==> config.mk <==
export PLATFORM = ihp-sg13g2
export DESIGN_NAME = lfsr_draw_gen
export DESIGN_NICKNAME = d
export VERILOG_FILES = /design/src/rtl/lfsr_draw_gen.sv
export SDC_FILE = /design/constraint.sdc
export NUM_CORES = 1
export LEC_CHECK = 0
export BUFFER_PORTS_ARGS = -buffer_cell sg13g2_buf_2
export CAP_MARGIN = 40
export CORE_MARGIN = 18
export CORE_UTILIZATION = 54
export DETAILED_ROUTE_END_ITERATION = 12
export GPL_TIMING_DRIVEN = 0
export PLACE_DENSITY = 0.88
export SETUP_SLACK_MARGIN = 0.3
export SYNTH_ARGS = -nofsm -noshare
export SYNTH_HDL_FRONTEND = slang
export SYNTH_SLANG_ARGS = --single-unit
==> constraint.sdc <==
create_clock -name clock -period 2 [get_ports clock]
set_clock_uncertainty 0.2 [all_clocks]
set_input_delay 0 -clock clock [delete_from_list [all_inputs] [get_ports clock]]
set_output_delay 0 -clock clock [all_outputs]
set_load 0.01 [all_outputs]
==> src/rtl/lfsr_draw_gen.sv <==
// lfsr_draw_gen
//   Fibonacci XNOR LFSR with seed load and all-ones lock-up recovery, plus a
//   request/valid draw engine that returns a filtered value in [0, RANGE-1],
//   optionally never repeating the previous draw. Used by the game FSM to pick
//   mole positions; the raw LFSR state is exported for other consumers.
//
// Ports
//   clock       system clock, all logic on posedge
//   reset       synchronous, active-high reset
//   enable      free-run advance of the LFSR while the draw FSM is idle
//   load        load seed_in into the LFSR (aborts a draw in progress)
//   seed_in     seed value for load
//   req         draw request, level-sampled while idle
//   busy        high while a draw is in progress
//   valid       one-cycle pulse when value has been updated
//   value       last drawn value, held between valid pulses
//   fallback    one-cycle pulse with valid when the fallback value was used
//   lockup      one-cycle pulse when the all-ones state was recovered
//   lfsr_state  current LFSR register
module lfsr_draw_gen #(
    parameter int unsigned       WIDTH     = 16,
    parameter logic [WIDTH-1:0]  TAPS      = 16'hA404,
    parameter logic [WIDTH-1:0]  SEED      = 16'h0000,
    parameter int unsigned       OUT_W     = 4,
    parameter int unsigned       RANGE     = 9,
    parameter int unsigned       NO_REPEAT = 1,
    parameter int unsigned       MAX_TRIES = 8
) (
    input  logic             clock,
    input  logic             reset,
    input  logic             enable,
    input  logic             load,
    input  logic [WIDTH-1:0] seed_in,
    input  logic             req,
    output logic             busy,
    output logic             valid,
    output logic [OUT_W-1:0] value,
    output logic             fallback,
    output logic             lockup,
    output logic [WIDTH-1:0] lfsr_state
);

    // tries only ever counts up to MAX_TRIES-1
    localparam int unsigned      TRY_W    = (MAX_TRIES > 1) ? $clog2(MAX_TRIES) : 1;
    localparam logic [TRY_W-1:0] TRY_LAST = TRY_W'(MAX_TRIES - 1);
    // one extra bit so RANGE == 2**OUT_W is representable
    localparam logic [OUT_W:0]   RANGE_X  = (OUT_W + 1)'(RANGE);

    typedef enum logic {IDLE, DRAW} state_t;

    state_t             state_q, state_d;
    logic [WIDTH-1:0]   s_q, s_d;
    logic [TRY_W-1:0]   tries_q, tries_d;
    logic [OUT_W-1:0]   last_q, last_d;
    logic               have_last_q, have_last_d;
    logic [OUT_W-1:0]   value_q, value_d;
    logic               busy_q, busy_d;
    logic               valid_q, valid_d;
    logic               fallback_q, fallback_d;
    logic               lockup_q, lockup_d;

    logic               fb;
    logic               advance;
    logic [OUT_W-1:0]   cand;
    logic               is_repeat;
    logic               accept;
    logic [OUT_W:0]     last_inc;
    logic [OUT_W-1:0]   fb_value;

    always_comb begin
        // XNOR feedback: all-ones is the only state that maps onto itself
        fb        = ~^(s_q & TAPS);
        advance   = ((state_q == IDLE) && enable) || (state_q == DRAW);
        cand      = s_q[OUT_W-1:0];
        is_repeat = (NO_REPEAT != 0) && (RANGE > 1) && have_last_q && (cand == last_q);
        accept    = ({1'b0, cand} < RANGE_X) && !is_repeat;
        last_inc  = {1'b0, last_q} + 1'b1;
        if (!have_last_q || (last_inc == RANGE_X)) fb_value = '0;
        else                                        fb_value = last_inc[OUT_W-1:0];

        s_d         = s_q;
        state_d     = state_q;
        tries_d     = tries_q;
        last_d      = last_q;
        have_last_d = have_last_q;
        value_d     = value_q;
        busy_d      = busy_q;
        valid_d     = 1'b0;
        fallback_d  = 1'b0;
        lockup_d    = 1'b0;

        // LFSR register: load > lock-up recovery > advance
        if (load) begin
            s_d = seed_in;
        end else if (advance) begin
            if (&s_q) begin
                s_d      = SEED;
                lockup_d = 1'b1;
            end else begin
                s_d = {s_q[WIDTH-2:0], fb};
            end
        end

        case (state_q)
            IDLE: begin
                if (req) begin
                    state_d = DRAW;
                    busy_d  = 1'b1;
                    tries_d = '0;
                end
            end
            DRAW: begin
                if (load) begin
                    // abort: history of the previous successful draw is kept
                    state_d = IDLE;
                    busy_d  = 1'b0;
                    tries_d = '0;
                end else if (accept) begin
                    value_d     = cand;
                    last_d      = cand;
                    have_last_d = 1'b1;
                    valid_d     = 1'b1;
                    state_d     = IDLE;
                    busy_d      = 1'b0;
                    tries_d     = '0;
                end else if (tries_q == TRY_LAST) begin
                    // bound the draw latency to MAX_TRIES evaluations
                    value_d     = fb_value;
                    last_d      = fb_value;
                    have_last_d = 1'b1;
                    valid_d     = 1'b1;
                    fallback_d  = 1'b1;
                    state_d     = IDLE;
                    busy_d      = 1'b0;
                    tries_d     = '0;
                end else begin
                    tries_d = tries_q + 1'b1;
                end
            end
            default: begin
                state_d = IDLE;
                busy_d  = 1'b0;
            end
        endcase
    end

    always_ff @(posedge clock) begin
        if (reset) begin
            state_q     <= IDLE;
            s_q         <= SEED;
            tries_q     <= '0;
            last_q      <= '0;
            have_last_q <= 1'b0;
            value_q     <= '0;
            busy_q      <= 1'b0;
            valid_q     <= 1'b0;
            fallback_q  <= 1'b0;
            lockup_q    <= 1'b0;
        end else begin
            state_q     <= state_d;
            s_q         <= s_d;
            tries_q     <= tries_d;
            last_q      <= last_d;
            have_last_q <= have_last_d;
            value_q     <= value_d;
            busy_q      <= busy_d;
            valid_q     <= valid_d;
            fallback_q  <= fallback_d;
            lockup_q    <= lockup_d;
        end
    end

    assign busy       = busy_q;
    assign valid      = valid_q;
    assign value      = value_q;
    assign fallback   = fallback_q;
    assign lockup     = lockup_q;
    assign lfsr_state = s_q;

endmodule
# == Yosys cells after proc, flatten, opt, wreduce, memory -nomap -nowiden ==
# Cells that the tools add are included.
# word_totals
elab_cells,62
input_bits,21
output_inout_bits,24
reg_bits,29
# classes
n_eq_ne,5
mux,26
bitwise_logic,3
n_reduce_logical,16
magnitude_cmp,1
add_sub_neg,2
# op_table
cell,count
$mux 16,3
$reduce_and 16->1,1
$reduce_xnor 16->1,1
$mux 1,13
$mux 3,4
$mux 4,3
$pmux 3 s2,1
$reduce_or 3->1,2
$add 4x1->5 const B,1
$eq 5x4->1 const B,1
$eq 4x4->1,1
$lt 4x4->1 const B,1
$ne 4x2->1 const B,1
$pmux 1 s2,2
$reduce_bool 2->1,2
$reduce_or 4->1,1
$add 3x1->3 const B,1
$eq 3x3->1 const B,1
$logic_and 1x1->1,3
$not 1->1,3
$reduce_and 3->1,1
$logic_not 1->1,2
$logic_or 1x1->1,2
$ne 2x2->1 const B,1
$reduce_and 2->1,1

# == Logic depth before layout (Yosys ltp) ==
# Gate-level depths: netlist (run 1).
# logic_depth
ltp_word,7
ltp_mapped,7
mapped_depth_nobuf,5

# == Worst setup path before layout (run 1) ==
# Ideal clock, no wire load.
# synth_path
path_kind,register to register
start,"register, netlist name value[0]"
end,"register value_q[3], in the netlist value[3]"
path_stages_with_launch,8
required_time_ns,1.662
t_arrival_ns,1.153
synth_period_minus_slack_ns,1.492
setup_slack_ns,0.508
setup_time_ns,0.138
cell_sequence,dfrbpq_1 buf_8 xor2_1 nor4_2 a21o_1 buf_8 mux2_1 a221oi_1
# synth_lines
item,line,source
"end signal, assigned",165,value_q <= value_d;
"end, declared",56,"logic [OUT_W-1:0] value_q, value_d;"

# == Final worst setup path (run 1) ==
# layout_path
start,"register s_q[2], in the netlist lfsr_state[2]"
end,"register s_q[9], in the netlist lfsr_state[9]"
# layout_between
elab_chain_len,4
# layout_rtl
item,line,source
"start, declared",52,"logic [WIDTH-1:0] s_q, s_d;"
"start signal, assigned",150,s_q <= SEED;
"start signal, assigned",161,s_q <= s_d;
$reduce_and 16->1,96,if (&s_q) begin
$mux 16,96,
$mux 16,95,end else if (advance) begin
$mux 16,93,if (load) begin
# Every way passes these cells. The select of a mux whose other input is x is not followed.
# A chain may end at the register's enable or synchronous reset.

==> results of run 1 <==
[worst max-delay path, delay by kind of cell (launching register included)]
family / cells / cell delay, ns
AND/OR/NAND/NOR: 4 / 0.53
buffers and inverters: 4 / 0.47
flip-flops: 1 / 0.19
AO/OA/AOI/OAI: 1 / 0.06
[state kept, by name, summed over array words and instances (netlist names)]
| name | cells |
|---|---|
| tries_q | 3 |
| have_last_q | 1 |
| valid | 1 |
| state_q | 1 |
| lockup | 1 |
| value | 4 |
| lfsr_state | 16 |
| fallback | 1 |
| busy | 1 |
[cell type report]
cell class | count | area [µm²] | share of cell area (%)
repair buffers | 77 | 835 | 19.9
multi-input cells | 132 | 1360 | 32.4
tie cells | 29 | 210 | 5.03
plain buffers | 10 | 152 | 3.64
clock buffers | 9 | 131 | 3.12
clock inverters | 3 | 16.3 | 0.390
flip-flops and latches | 29 | 1420 | 33.9
inverters | 12 | 65.3 | 1.56
[layer usage]
metal	part of all wire (%)	GRT usage, %
Metal2	50	24.2
Metal3	38	11.9
Metal4	11	1.27
Metal5	0	0
[power groups by stage]
stage / Clock [W] / Sequential (W) / Combinational [W]
final: 0.000313 / 0.000840 / 0.000182
after global routing: 0.000341 / 0.000843 / 0.000198
after CTS: 0.000317 / 0.000839 / 0.000172
after detailed placement: 0 / 0.000847 / 0.000145
after global placement: 0 / 0.000846 / 0.000139
after floorplan: 0 / 0.000846 / 0.0000883
[kinds of logic after synthesis]
kind of cell / Yosys count / share of synthesized area (%)
AND/OR/NAND/NOR: 63 / 19.0
other: 1 / 0.243
buffers and inverters: 22 / 7.30
multiplexers: 3 / 1.95
XOR/XNOR: 8 / 3.89
AO/OA/AOI/OAI: 58 / 20.0
flip-flops: 29 / 47.6
[how the worst max path moves through the flow]
stage	slack, ns	startpoint	depth (start not counted)	endpoint
after floorplan	0.51	value[0]	7	value[3]
after global placement	0.42	lfsr_state[3]	6	value[3]
after detailed placement	0.30	lfsr_state[2]	9	lfsr_state[6]
after CTS	0.35	lfsr_state[2]	9	lfsr_state[6]
after global routing	0.31	lfsr_state[2]	9	lfsr_state[6]
final	0.42	lfsr_state[2]	9	lfsr_state[9]
[Yosys cell counts, types with 4 or more instances]
master           number  area (µm²)
sg13g2_a21oi_1       22         200
sg13g2_a221oi_1       4        58.1
sg13g2_buf_1          4        29.0
sg13g2_xor2_1         6        87.1
sg13g2_nor3_1         5        45.4
sg13g2_buf_8          4        94.3
sg13g2_o21ai_1        9        81.6
sg13g2_nand4_1        6        65.3
sg13g2_dfrbpq_1      29        1420
sg13g2_nand2_1       26         189
sg13g2_a22oi_1       19         206
sg13g2_a21o_1         4        50.8
sg13g2_nor2_1         8        58.1
sg13g2_inv_1         12        65.3
[per-stage QoR]
stage               setup WS (ns)  cells  area (µm²)
floorplan                   0.508    212        3190
global placement            0.417    255        3580
detailed placement          0.296    262        3630
CTS                         0.349    295        4130
global route                0.305    301        4190
finish                      0.423    301        4190
[repair_timing]
action | 4_1_cts | 5_1_grt
hold buffers | 21 | 0
setup buffers | 0 | 6
endpoints found under the hold margin | 29 | 0
resized for setup | 1 | 3
setup endpoints to repair | 3 | 12
pin swaps | 0 | 3
==> reports/results.ini, run 1 <==
[power]
internal_power_w = 0.00108
leakage_nw = 102
net-switching-power_w = 0.000255
power.share.combinational_pct = 13.6
swShare_pct = 19.1
pwr-share-clk_pct = 23.4
p_per_area_nw_per_um2 = 319
vdd.ir_drop.worst_mv = 2.30
final_power_w = 0.00133
seq_power_share_pct = 62.9

[layout]
antenna_cells_inserted = 0
postLayoutCoreUtil_pct = 78.9
fraction_of_layout_instances_using_a_drive_strength_above_1_pct = 23.3
area_delta_synth_final_pct = 40.3
final_common_cell = sg13g2_buf_2
number_of_fillers_in_the_final_layout = 209
final_cell_mix = 47 x sg13g2_buf_2, 29 x sg13g2_dfrbpq_1, 29 x sg13g2_tiehi, 26 x sg13g2_nand2_1, 22 x sg13g2_a21oi_1
finalNetCount = 321

[setup_path]
critical_path.reg2reg.startpoint = lfsr_state[2]
cp_common_cell = sg13g2_buf_2
worst_setup_path_start_kind = flop
regToRegEndpoint = lfsr_state[9]
criticalPathCategory = flop to flop
cp-end-kind = flop
timing.reg2reg.setup_slack_ns = 0.42
crit_path_arrival_time_ns = 1.47
r2r.worst_path.cells = 9
timing.critical_path.fanout_max = 8
crit_path_cell_trace = buf_4 -> buf_2 -> nand4_1 -> nor4_2 -> nor3_2 -> buf_1 -> buf_2 -> nand2_1 -> a21oi_1
worst_path_largest_cell_delay_ns = 0.19
crit_path_max_delay_cell_type = sg13g2_dfrbpq_1
cp.required_ns = 1.89

[place]
detailed_place_hpwl_mm = 4.82
numPortBuffers = 43
finalWeightedCongestion = 0.491

[global_routing]
grt.total_usage_pct = 8.87
grt_antenna_before_repair = 0
grt_pass1_vias = 1744
grt.overflow.total = 0
grt_max_degree = 9
global_route_wire_length_before_repair_mm = 11.6

[routing]
wl_metal2_mm = 3.71
first_pass_iters = 4
final_antenna_net_count = 0
wire_per_inst_um = 24.5
routed_via_density = 5.93
metal4WireLength_um = 829
metal3RoutedLength_mm = 2.84
detailroute.via_count = 1784
first_iter_violations = 182
route.detailed.drc = 0
routed_wl_mm = 7.38

[hold_path]
hold_path_depth = 2
hold_class = flop to flop
worstHoldEndpoint = busy
hold_path.startpoint = busy

[cts]
cts_buffer_depth = 2
clk-insertion-delay-late_ns = 0.22
clk_transition_reported_paths_ns = 0.04
sink_count_of_the_clock_tree = 29
h-tree-depth = 3
cts_made_buffers = 9
clk_root_buffer_cell = sg13g2_buf_4
clock_tree_from_tritoncts = built

[logic_synthesis]
synth_cells = 184
netlist-cell-type-count = 29
avgSynthCellArea_um2 = 16.2
synth_top_flop_cell = sg13g2_dfrbpq_1
netlist_area_um2 = 2980
synth_sequential_area_ratio_pct = 47.6
synth_seq_cells = 29
synth.yosys.warnings = 1

[die]
dieHeight_um = 110
floorplan.tapcells = 0
floorplan.initialDensity_pct = 56.2
die_w_um = 110
ioPinCount = 45
core_region_area_um2 = 5310
floorplan.die_area_um2 = 12200
std_cell_rows = 19

[sta]
final_report_max_slew_violation_count = 0
period_minus_slack_ns = 1.58
final.setup.tns_ns = 0
post-route-period-util_pct = 78.8
maxSlewHeadroom_pct = 89.8
max_freq_mhz = 634
hold_ws_ns = 0.0911
rsz0062_at_grt = no
finalSetupViolations = 0
drv_fanout = 0
final_hold_viol_count = 0
max_slew.worst_pin.slew_ns = 0.256

[status]
run_status = complete, no violations

[run]
max_cap_viols = 0

Note: power is estimated with default switching activity, not from simulation.
==> run 2: changes to the inputs <==
--- a/config.mk
+++ b/config.mk
@@ -8,10 +8,10 @@
 export BUFFER_PORTS_ARGS = -buffer_cell sg13g2_buf_2
 export CAP_MARGIN = 40
 export CORE_MARGIN = 18
-export CORE_UTILIZATION = 54
+export CORE_UTILIZATION = 49
 export DETAILED_ROUTE_END_ITERATION = 12
 export GPL_TIMING_DRIVEN = 0
-export PLACE_DENSITY = 0.88
+export PLACE_DENSITY = 0.85
 export SETUP_SLACK_MARGIN = 0.3
 export SYNTH_ARGS = -nofsm -noshare
 export SYNTH_HDL_FRONTEND = slang
==> constraint.sdc (replaced) <==
create_clock -name clock -period 1.27 [get_ports clock]
set_clock_uncertainty 0.2 [all_clocks]
set_input_delay 0 -clock clock [delete_from_list [all_inputs] [get_ports clock]]
set_output_delay 0 -clock clock [all_outputs]
set_load 0.01 [all_outputs]
==> reports/results.ini, run 2 (synthesis results as in run 1) <==
[status]
run_status = finished with violations
violations = negative hold slack, negative setup slack

[sta]
max_slew.worst_pin.slew_ns = 0.262
final_report_max_slew_violation_count = 0
final.setup.tns_ns = -3.71
period_minus_slack_ns = 1.45
setup_ws_final_ns = -0.179
hold_ws_ns = -0.0643
final_hold_viol_count = 5
post-route-period-util_pct = 114
finalSetupViolations = 27
drv_fanout = 0
max_freq_mhz = 690
rsz0062_at_grt = yes
maxSlewHeadroom_pct = 89.5

[layout]
finalNetCount = 336
final_common_cell = sg13g2_buf_2
number_of_fillers_in_the_final_layout = 237
layout.area.seq_um2 = 1440
fin_area_um2 = 4610
multi_input_comb_area_um2 = 1500
antenna_cells_inserted = 0
fraction_of_layout_instances_using_a_drive_strength_above_1_pct = 37.2
final_cell_mix = 48 x sg13g2_buf_2, 29 x sg13g2_tiehi, 28 x sg13g2_buf_1
flip_flop_count_of_the_largest_register_all_copies_and_words_added = 16
area_delta_synth_final_pct = 54.5

[routing]
routed_wl_mm = 7.66
routed_via_density = 5.71
first_iter_violations = 117
route.detailed.drc = 0
final_antenna_net_count = 0
first_pass_iters = 4
detailroute.via_count = 1827
wire_per_inst_um = 23.9

[hold_path]
hold_path.startpoint = load
hold_class = input pin to flop
worstHoldEndpoint = fallback
hold_path_depth = 5

[die]
floorplan.die_area_um2 = 13000
die_w_um = 114
floorplan.initialDensity_pct = 50.8
std_cell_rows = 20
floorplan.tapcells = 0
dieHeight_um = 114
ioPinCount = 45
core_region_area_um2 = 5880

[place]
numPortBuffers = 43
detailed_place_hpwl_mm = 4.86
post_placement_cell_area_um2 = 3720
finalWeightedCongestion = 0.487
dp_worst_setup_slack_ns = -0.442

[cts]
clk_root_buffer_cell = sg13g2_buf_4
holdBufCountCts = 19
clk_transition_reported_paths_ns = 0.04
h-tree-depth = 3
clk-insertion-delay-late_ns = 0.22
sink_count_of_the_clock_tree = 29
clock_tree_from_tritoncts = built
cts_buffer_depth = 2
cts_made_buffers = 9

[global_routing]
global_route_wire_length_before_repair_mm = 11.9
grt.total_usage_pct = 8.62
grt_pass1_vias = 1847
grt.overflow.total = 0
grt_antenna_before_repair = 0
grt_max_degree = 9

[power]
p_per_area_nw_per_um2 = 481
net-switching-power_w = 0.000440
seq_power_share_pct = 59.8
leakage_nw = 120
internal_power_w = 0.00178
pwr-share-clk_pct = 24.6
final_power_w = 0.00222
power.share.combinational_pct = 15.6
vdd.ir_drop.worst_mv = 6.06
swShare_pct = 19.8

[setup_path]
crit_path_cell_trace = buf_8 -> buf_16 -> nand4_1 -> nor4_2 -> nor3_2 -> buf_2 -> buf_8 -> nand2_1 -> a21oi_1
critical_path.startpoint = lfsr_state[2]
critical_path.reg2reg.startpoint = lfsr_state[2]
worst_setup_path_start_kind = flop
timing.reg2reg.setup_slack_ns = -0.18
crit_path_max_delay_cell_type = sg13g2_nor4_2
timing.critical_path.fanout_max = 6
criticalPathCategory = flop to flop
cp.required_ns = 1.16
regToRegEndpoint = lfsr_state[1]
r2r.worst_path.cells = 9
crit_path_arrival_time_ns = 1.34
cp-end-kind = flop
cp_common_cell = sg13g2_buf_8
worst_path_largest_cell_delay_ns = 0.24

[run]
max_cap_viols = 0

[run 2: cell types whose count changed in the layout (fill, tap and decap cells not counted), sizes merged]
cell | before | now
dlygate4sd3 | 21 | 19
buf | 75 | 96
[run 2: metal layers]
layer | track usage, % | wire length (µm)
Metal5 | 0 | 0
Metal4 | 0.373 | 325
Metal3 | 12.2 | 3060
Metal2 | 23.3 | 4270
[run 2: how the worst max path moves through the flow]
stage	to	slack [ns]
2_1_floorplan	value[3]	-0.18
3_3_place_gp	value[3]	-0.28
3_5_place_dp	lfsr_state[7]	-0.44
4_1_cts	value[3]	-0.17
5_1_grt	value[3]	-0.26
6_report	lfsr_state[1]	-0.18
[run 2: final cells by class]
cell class	instances	share of cell area, %
Buffer	10	3.86
Clock buffer	13	3.46
Tie cell	29	4.57
Clock inverter	3	0.354
Inverter	12	1.46
Multi-Input combinational cell	132	32.6
Timing Repair Buffer	92	22.5
Sequential cell	29	31.2
[run 2: power groups by stage]
stage / registers (W) / clock network (W) / logic, W
2_1_floorplan: 0.00134 / 0 / 0.000149
3_3_place_gp: 0.00134 / 0 / 0.000228
3_5_place_dp: 0.00134 / 0 / 0.000240
4_1_cts: 0.00133 / 0.000554 / 0.000315
5_1_grt: 0.00133 / 0.000604 / 0.000374
6_report: 0.00133 / 0.000545 / 0.000346
[run 2: what timing repair did]
action,in CTS,in global routing
cloned,0,0
endpoints found under the setup margin,29,29
setup buffers,11,12
hold endpoints to repair,29,4
pin swaps,10,10
gates resized for setup,25,15
[run 2: worst max-delay path, delay by kind of cell (launching register included)]
kind            cells  cell delay [ns]
flops               1             0.20
buf+inv             4             0.34
simple gates        4             0.54
compound gates      1             0.05
[run 2: per-stage QoR]
step	cells	utilization, %
final	320	78.4
after global routing	320	78.4
after CTS	308	75.9
after detailed placement	262	63.3
after global placement	255	62.4
after floorplan	212	-
